**config.mk**
```make
export PLATFORM = ihp-sg13g2
export DESIGN_NAME = mmio_timer_flat
export DESIGN_NICKNAME = d
export VERILOG_FILES = /design/src/rtl/mmio_timer_if.sv /design/src/rtl/mmio_timer.sv /design/src/flat_wrapper.sv
export SDC_FILE = /design/constraint.sdc
export NUM_CORES = 1
export LEC_CHECK = 0
export BUFFER_PORTS_ARGS = -buffer_cell sg13g2_buf_2
export CORE_MARGIN = 25
export CORE_UTILIZATION = 35
export CTS_CLUSTER_DIAMETER = 80
export CTS_CLUSTER_SIZE = 8
export DETAILED_ROUTE_END_ITERATION = 16
export PLACE_DENSITY = 0.52
export SETUP_SLACK_MARGIN = 0.15
export SYNTH_ARGS = -nofsm -noshare
export SYNTH_HDL_FRONTEND = slang
export SYNTH_SLANG_ARGS = --single-unit
export TNS_END_PERCENT = 1
```
**constraint.sdc**
```tcl
create_clock -name clk -period 1.45 [get_ports clk]
set_input_delay 0.145 -clock clk [delete_from_list [all_inputs] [get_ports clk]]
set_output_delay 0.145 -clock clk [all_outputs]
set_load 0.01 [all_outputs]
```
**src/rtl/mmio_timer_if.sv**
```systemverilog
// mmio_timer_if: word-level register bus between the CPU bridge and the timer.
// master is the bridge side, slave is the timer side.
interface mmio_timer_if;
  logic [1:0]  addr;
  logic        we;
  logic [31:0] wdata;
  logic [31:0] rdata;
  logic        irq;

  modport master (
    output addr, we, wdata,
    input  rdata, irq
  );

  modport slave (
    input  addr, we, wdata,
    output rdata, irq
  );
endinterface

```
**src/rtl/mmio_timer.sv**
```systemverilog
// mmio_timer: memory-mapped countdown timer with CTRL/PRESET/COUNT and irq.
// Optional prescaler enabled by defining TC_PRESCALE_EN.
module mmio_timer #(
  parameter int unsigned PRESCALE = 4
) (
  input  logic       clk,
  input  logic       reset_n,
  mmio_timer_if.slave bus
);
  typedef enum logic [1:0] {
    S_IDLE,
    S_LOAD,
    S_CNT,
    S_INT
  } state_t;

  state_t      state;
  logic [3:0]  ctrl;
  logic [31:0] preset;
  logic [31:0] count;
  logic        flag;
  logic        ctrl_wr;
  logic        en_eff;
  logic        tick;

  assign ctrl_wr = bus.we && (bus.addr == 2'd0);
  // A CTRL write landing this cycle overrides the stored EN for CNT.
  assign en_eff  = ctrl_wr ? bus.wdata[0] : ctrl[0];

`ifdef TC_PRESCALE_EN
  localparam logic [31:0] PRE_MAX = PRESCALE - 1;
  logic [31:0] pre_q;

  assign tick = (pre_q == PRE_MAX);

  // Prescaler runs only while counting; cleared on tick, LOAD and exit.
  always_ff @(posedge clk) begin
    if (!reset_n)
      pre_q <= '0;
    else if (state == S_CNT && en_eff && !tick)
      pre_q <= pre_q + 32'd1;
    else
      pre_q <= '0;
  end
`else
  logic unused_cfg;

  assign tick       = 1'b1;
  assign unused_cfg = ^PRESCALE;
`endif

  // Register file writes plus the countdown FSM; FSM updates override.
  always_ff @(posedge clk) begin
    if (!reset_n) begin
      state  <= S_IDLE;
      ctrl   <= '0;
      preset <= '0;
      count  <= '0;
      flag   <= 1'b0;
    end else begin
      if (ctrl_wr) begin
        ctrl <= bus.wdata[3:0];
        flag <= 1'b0;
      end
      if (bus.we && bus.addr == 2'd1)
        preset <= bus.wdata;

      unique case (state)
        S_IDLE: begin
          if (ctrl[0])
            state <= S_LOAD;
        end
        S_LOAD: begin
          count <= preset;
          state <= S_CNT;
        end
        S_CNT: begin
          if (!en_eff) begin
            state <= S_IDLE;
          end else if (tick) begin
            if (count > 32'd1) begin
              count <= count - 32'd1;
            end else begin
              count <= '0;
              flag  <= 1'b1;
              state <= S_INT;
            end
          end
        end
        S_INT: begin
          if (ctrl[2:1] == 2'd1) begin
            flag  <= 1'b0;
            state <= S_LOAD;
          end else begin
            if (!ctrl_wr)
              ctrl[0] <= 1'b0;
            state <= S_IDLE;
          end
        end
      endcase
    end
  end

  // Combinational read mux; reserved word reads zero.
  always_comb begin
    bus.rdata = '0;
    unique case (bus.addr)
      2'd0: bus.rdata = {28'b0, ctrl};
      2'd1: bus.rdata = preset;
      2'd2: bus.rdata = count;
      2'd3: bus.rdata = '0;
    endcase
  end

  assign bus.irq = flag & ctrl[3];
endmodule

```
**src/flat_wrapper.sv**
```systemverilog
// flat-port wrapper written by rule: the top's interface ports become plain ports
module mmio_timer_flat 
#(
  parameter int unsigned PRESCALE = 4
)
  (clk, reset_n, bus_addr, bus_we, bus_wdata, bus_rdata, bus_irq);
  mmio_timer_if bus_i ();
  input  logic clk;
  input  logic reset_n;
  input wire logic [$bits(bus_i.addr)-1:0] bus_addr;
  input wire logic [$bits(bus_i.we)-1:0] bus_we;
  input wire logic [$bits(bus_i.wdata)-1:0] bus_wdata;
  output wire logic [$bits(bus_i.rdata)-1:0] bus_rdata;
  output wire logic [$bits(bus_i.irq)-1:0] bus_irq;
  assign bus_i.addr = bus_addr;
  assign bus_i.we = bus_we;
  assign bus_i.wdata = bus_wdata;
  assign bus_rdata = bus_i.rdata;
  assign bus_irq = bus_i.irq;
  mmio_timer #(.PRESCALE(PRESCALE)) u_core (.clk(clk), .reset_n(reset_n), .bus(bus_i));
endmodule
```
==> results of run 1 <==
## power groups by stage
stage | sequential, µW | clock, µW | combinational (µW)
3_3_place_gp | 2770 | 0 | 472
2_1_floorplan | 2760 | 0 | 336
6_report | 2740 | 2380 | 519
3_5_place_dp | 2770 | 0 | 474
5_1_grt | 2750 | 2510 | 580
4_1_cts | 2740 | 2420 | 497
## layout make-up
type | count | area share
clock buffers | 17 | 0.0704
clock inverters | 9 | 0.00460
inverters | 45 | 0.0230
multi-input cells | 406 | 0.374
flip-flops and latches | 71 | 0.328
tie cells | 71 | 0.0484
repair buffers | 184 | 0.152
## metal layers
layer	routed length, µm	global-route usage
Metal5	0	0
Metal2	11000	0.163
Metal3	8990	0.108
Metal4	422	0
## layout by cell type, fill, tap and decap left out, types with 20 or more instances in the layout
cell and instances:
buf_1 94, buf_2 75, a21oi_1 73, tiehi 71, nand2_1 65, dfrbpq_1 63
inv_1 54, o21ai_1 47, nand3_1 46, a22oi_1 42, nor2_1 20
## state kept, by name, indices dropped and copies added (netlist names)
signal,count
u_core.count,32
u_core.state,2
u_core.flag,1
u_core.ctrl,4
u_core.preset,32
## repair_timing
item                                    CTS  global route
hold buffers                              0             1
pin swaps                                 9            11
setup buffers                            11             9
gates resized for setup                   9             9
endpoints found under the hold margin     0             1
endpoints found under the setup margin   33            47
## logic make-up (layout without fill, tap and decap cells)
family	after synthesis	after routing
buffers and inverters	102	255
multiplexers	9	9
AND/OR/NAND/NOR	218	218
XOR/XNOR	3	3
other	1	71
AO/OA/AOI/OAI	176	176
flip-flops	71	71
## worst max-delay path: cells and delay by family, from the launching register on
family                 cells  cell delay (ps)
AOI/OAI and AO/OA          2              280
buffers and inverters      2              190
DFF                        1              210
and+or+nand+nor            3              480
## worst max-delay path by stage
stage                     slack [ps]                            end                          start
final                            130  u_core.count[27]$_SDFFE_PN0P_  u_core.count[18]$_SDFFE_PN0P_
after global placement            30  u_core.count[27]$_SDFFE_PN0P_  u_core.count[11]$_SDFFE_PN0P_
after floorplan                  230  u_core.count[15]$_SDFFE_PN0P_   u_core.count[2]$_SDFFE_PN0P_
after detailed placement          20  u_core.count[27]$_SDFFE_PN0P_  u_core.count[11]$_SDFFE_PN0P_
after global routing              30  u_core.count[15]$_SDFFE_PN0P_   u_core.count[2]$_SDFFE_PN0P_
after CTS                        130   u_core.state[0]$_SDFFE_PN0P_  u_core.count[18]$_SDFFE_PN0P_
## metrics by stage
stage / total power, µW / hold slack [ps]
final: 5640 / 24.4
after floorplan: 3090 / 251
after CTS: 5670 / 2.17
after detailed placement: 3240 / 309
after global routing: 5840 / 2.71
after global placement: 3240 / 307
==> summary.md, run 1 <==
| Metric | Value |
|---|---|
| Fin. Hold Viols | `0` |
| Leak Pwr | `0.837 µW` |
| Root buf cell | `buf_8` |
| Net Sw Power | `1030 µW` |
| Clock sink count | `71` |
| Peak VDD IR | `0.0126 V` |
| Setup TNS Final | `0 ps` |
| RSZ-0062 raised after global routing | `true` |
| Crit-path slowest cell | `dfrbpq_2` |
| Power share of the combinational group | `0.092` |
| Pre-CTS setup slack | `24.4 ps` |
| Seq/Total Area, Yosys | `0.413` |
| Simple-Gate Fraction of Synth Area | `0.240` |
| Area of the multi-input gates | `3980 µm²` |
| Clk slew on worst S/H paths | `30 ps` |
| Vias | `4566` |
| Total Wirelength | `20400 µm` |
| Final #Nets | `833` |
| Crit Path Max Fanout | `6` |
| Finished Layout Cells | `803` |
| Finish-stage setup viols | `0` |
| Largest net degree at the start of global routing | `17` |
| Sequential cell area | `3490 µm²` |
| Fmax | `758 MHz` |
| Sequential power share | `0.487` |
| Port Buffer Count | `69` |
| Setup Crit Path Kind | `reg -> reg` |
| Syn avg cell area | `14.5 µm²` |
| Routed Antenna Nets | `0` |
| Critical Path Sink Type | `register` |
| Area share of the largest cell type after synthesis | `0.413` |
| Worst Hold Depth | `3` |
| Hold crit path type | `in -> reg` |
| Die X | `205 µm` |
| Fin crit share | `0.910` |
| Minimum clock period | `1320 ps` |
| DRC viols | `0` |
| Initial antenna violation count | `0` |
| Routed vias/inst | `5.69` |
| Num rows | `40` |
| Final GP Congestion | `0.493` |
| Max Clock Skew | `3.96 ps` |
| Htree depth | `4` |
| Tapcells | `0` |
| Core Box Area | `23400 µm²` |
| Synthesis Warnings | `1` |
| Netlist Area Pre-Place | `8420 µm²` |
| Starting density of the core | `0.360` |
| Register bit total from synthesis | `71` |
| Total CTS buffers | `17` |
| Worst path max stage delay | `210 ps` |
| Mux cell area share after synthesis | `0.0194` |
| Post-synth top flop | `dfrbpq_1` |
| DR pass1 iterations | `4` |
| Synth top cells by count | `75 x a21oi_1, 71 x dfrbpq_1, 65 x nand2_1` |
| Fill cells | `1501` |
| Hold Crit Start | `bus_wdata[5]` |
| Worst rel slew slack | `0.886` |
| Failing checks | `fanout limit` |
| DP HPWL | `16200 µm` |
| Skew-Pair Late Insertion Delay | `300 ps` |
| First-pass GRT wire length | `32000 µm` |
| Starting DRT DRC Count | `187` |
| Pwr Density | `530 nW/µm²` |
| Most frequent cell after synthesis | `a21oi_1` |
| All-Layer GR Usage | `0.0664` |
| CTS Buffer Depth | `2` |
| Tightest Pin Transition | `287 ps` |
| Diode count | `0` |
| Placed instance area | `9610 µm²` |
| Status | `finished with violations` |
| Top Ports | `70` |
| Max Slew Vio Count | `0` |
| Die area | `42100 µm²` |
| R2r setup slk | `130 ps` |
| Internal power | `4610 µW` |
| TritonCTS clock tree | `done` |
| Proportion of layout cells with a drive suffix above 1 | `0.168` |
| Switching share of total power | `0.183` |
| Max-fanout violation count | `1` |
| Synthesis-to-finish area growth | `26.5%` |
| Die height | `205 µm` |
| Clock Power Share | `0.421` |
| Synth area leaders | `dfrbpq_1 41%, a21oi_1 8.1%, nand2_1 5.6%` |
| Post-synth top area cell | `dfrbpq_1` |
| Worst EP required | `1590 ps` |
| R2r startpoint | `u_core.count[18]$_SDFFE_PN0P_` |
| Finished Cell Area | `10600 µm²` |
| Reg2reg end | `u_core.count[27]$_SDFFE_PN0P_` |
| CP startpoint kind | `register` |
| Hold path endpoint | `u_core.preset[5]$_SDFFE_PN0P_` |
| Post-synthesis compound-gate area fraction | `0.205` |
| Avg WL per Cell | `25.4 µm` |
| Unique masters post-synth | `33` |
| Gr ovfl total | `0` |
| Critical-path cell list | `nor4_2, nand3_1, buf_1, buf_4, nor3_2, a22oi_1, a221oi_1` |
| WP data arrival | `1460 ps` |
| Number of max-cap violations | `0` |
| Final WS setup | `131 ps` |
| R2R depth | `7` |
| XOR/XNOR Fraction of Synth Area | `0.00517` |
| Cells after Synth | `580` |
| Finished Core Util | `0.456` |
| Vias in the first global route | `4780` |
| Placed Cells | `756` |
| Largest family of logic cells by synthesized area | `simple AND/OR/NAND/NOR gates` |
Power figures use the tool's default switching activity.
==> run 2: changes to the inputs <==
--- a/config.mk
+++ b/config.mk
@@ -6,6 +6,7 @@
 export NUM_CORES = 1
 export LEC_CHECK = 0
 export BUFFER_PORTS_ARGS = -buffer_cell sg13g2_buf_2
+export CORE_ASPECT_RATIO = 0.5
 export CORE_MARGIN = 25
 export CORE_UTILIZATION = 35
 export CTS_CLUSTER_DIAMETER = 80
==> summary.md, run 2 (same netlist as run 1, synthesis figures left out) <==
| Metric | Value |
|---|---|
| Max-fanout violation count | `1` |
| Synthesis-to-finish area growth | `29.5%` |
| Htree depth | `4` |
| Diode count | `0` |
| Die height | `160 µm` |
| Final WS setup | `139 ps` |
| Die area | `43000 µm²` |
| Fill cells | `1424` |
| Leak Pwr | `0.823 µW` |
| Routed vias/inst | `5.56` |
| Final GP Congestion | `0.479` |
| TritonCTS clock tree | `done` |
| Vias | `4568` |
| Final #Nets | `852` |
| Proportion of layout cells with a drive suffix above 1 | `0.181` |
| Finish-stage setup viols | `0` |
| Max Slew Vio Count | `0` |
| Starting density of the core | `0.363` |
| Pre-CTS setup slack | `58.2 ps` |
| Hold crit path type | `in -> reg` |
| Crit Path Max Fanout | `4` |
| Largest net degree at the start of global routing | `17` |
| Die X | `269 µm` |
| Commonest non-fill, non-tap cell in the layout | `buf_1` |
| Avg WL per Cell | `25.6 µm` |
| Pwr Density | `520 nW/µm²` |
| Max Clock Skew | `6.37 ps` |
| Number of max-cap violations | `0` |
| First-pass GRT wire length | `32200 µm` |
| Gr ovfl total | `0` |
| Fin crit share | `0.904` |
| Area of the multi-input gates | `4020 µm²` |
| Status | `finished with violations` |
| DP HPWL | `16600 µm` |
| DRC viols | `0` |
| WP data arrival | `1490 ps` |
| CP startpoint kind | `register` |
| All-Layer GR Usage | `0.0650` |
| Top Ports | `70` |
| Minimum clock period | `1310 ps` |
| Failing checks | `fanout limit` |
| Total CTS buffers | `17` |
| Setup TNS Final | `0 ps` |
| Routed Antenna Nets | `0` |
| CTS Buffer Depth | `2` |
| Internal power | `4620 µW` |
| Sequential power share | `0.484` |
| Worst rel slew slack | `0.890` |
| Core Box Area | `23200 µm²` |
| Fmax | `763 MHz` |
| Clock Power Share | `0.421` |
| Critical Path Sink Type | `register` |
| Starting DRT DRC Count | `222` |
| Peak VDD IR | `0.00999 V` |
| Clk slew on worst S/H paths | `30 ps` |
| Tapcells | `0` |
| Root buf cell | `buf_8` |
| Most frequent cells in the layout | `102 x buf_1, 81 x buf_2, 73 x a21oi_1` |
| Skew-Pair Late Insertion Delay | `300 ps` |
| Vias in the first global route | `4700` |
| Fin. Hold Viols | `0` |
| Port Buffer Count | `69` |
| Largest registers | `u_core.count (32), u_core.preset (32), u_core.ctrl (4)` |
| RSZ-0062 raised after global routing | `true` |
| Switching share of total power | `0.185` |
| Total Wirelength | `21100 µm` |
| Clock sink count | `71` |
| DR pass1 iterations | `4` |
| Net Sw Power | `1050 µW` |
| Worst EP required | `1620 ps` |
| Power share of the combinational group | `0.095` |
| Num rows | `28` |
| Tightest Pin Transition | `275 ps` |
| Sequential cell area | `3490 µm²` |
| Setup Crit Path Kind | `reg -> reg` |
| Initial antenna violation count | `0` |
## run 2: changes by cell type in the layout (fill, tap and decap cells not counted), sizes merged
cell         previous run  this run
buf                   200       213
dlygate4sd3             1         7
## run 2: layout make-up
type                       instances  share of cell area
inverter                          45              0.0225
multi-input combinational        406               0.369
tie                               71              0.0473
clock buffer                      17              0.0687
sequential                        71               0.320
timing repair buffer             203               0.168
clock inverter                     9             0.00449
## run 2: worst paths after layout
| path | start | end | slack [ps] | cells after the start |
|---|---|---|---|---|
| worst min register to register | u_core.preset[6]$_SDFFE_PN0P_ | u_core.preset[6]$_SDFFE_PN0P_ | 310 | 2 |
| worst max-delay path | u_core.count[24]$_SDFFE_PN0P_ | u_core.count[29]$_SDFFE_PN0P_ | 140 | 9 |
| worst max register to register | u_core.count[24]$_SDFFE_PN0P_ | u_core.count[29]$_SDFFE_PN0P_ | 140 | 9 |
| worst min-delay path | bus_wdata[12] | u_core.preset[12]$_SDFFE_PN0P_ | 20 | 3 |
## run 2: worst max-delay path, stage by stage, from the launching register on
cell and delay [ps]:
dfrbpq_1 230, nor3_2 170, nand4_1 200, nor3_2 180, nor2b_2 70, buf_4 90
buf_1 60, buf_1 60, a21oi_1 70, nor3_1 60
## run 2: repair_timing
| item | in CTS | in global routing |
|---|---|---|
| pin swaps | 2 | 15 |
| endpoints found under the setup margin | 28 | 51 |
| endpoints found under the hold margin | 0 | 7 |
| hold buffers | 0 | 7 |
| gates resized for setup | 2 | 36 |
| setup buffers | 5 | 23 |
## run 2: per-layer routing
layer / vias up / wire, µm / GRT usage
Metal5: - / 0 / 0
Metal4: 0 / 208 / 0
Metal3: 54 / 10400 / 0.117
Metal2: 2036 / 10400 / 0.146
Metal1: 2478 / - / -
## run 2: power by group through the flow
| stage | sequential [µW] | combinational, µW | clock, µW |
|---|---|---|---|
| after global routing | 2750 | 594 | 2530 |
| final | 2750 | 537 | 2390 |
| after floorplan | 2760 | 336 | 0 |
| after global placement | 2770 | 461 | 0 |
| after detailed placement | 2770 | 462 | 0 |
| after CTS | 2740 | 469 | 2440 |
## run 2: per-stage QoR
step                      hold slack [ps]   util  std cells  area, µm²  total power [µW]
after floorplan                       251      -        650       8930              3090
after global placement                299  0.414        761       9590              3230
after detailed placement              304  0.414        761       9590              3230
after CTS                            2.92  0.451        792      10400              5650
after global routing                 1.16  0.471        822      10900              5870
final                                16.8  0.471        822      10900              5670
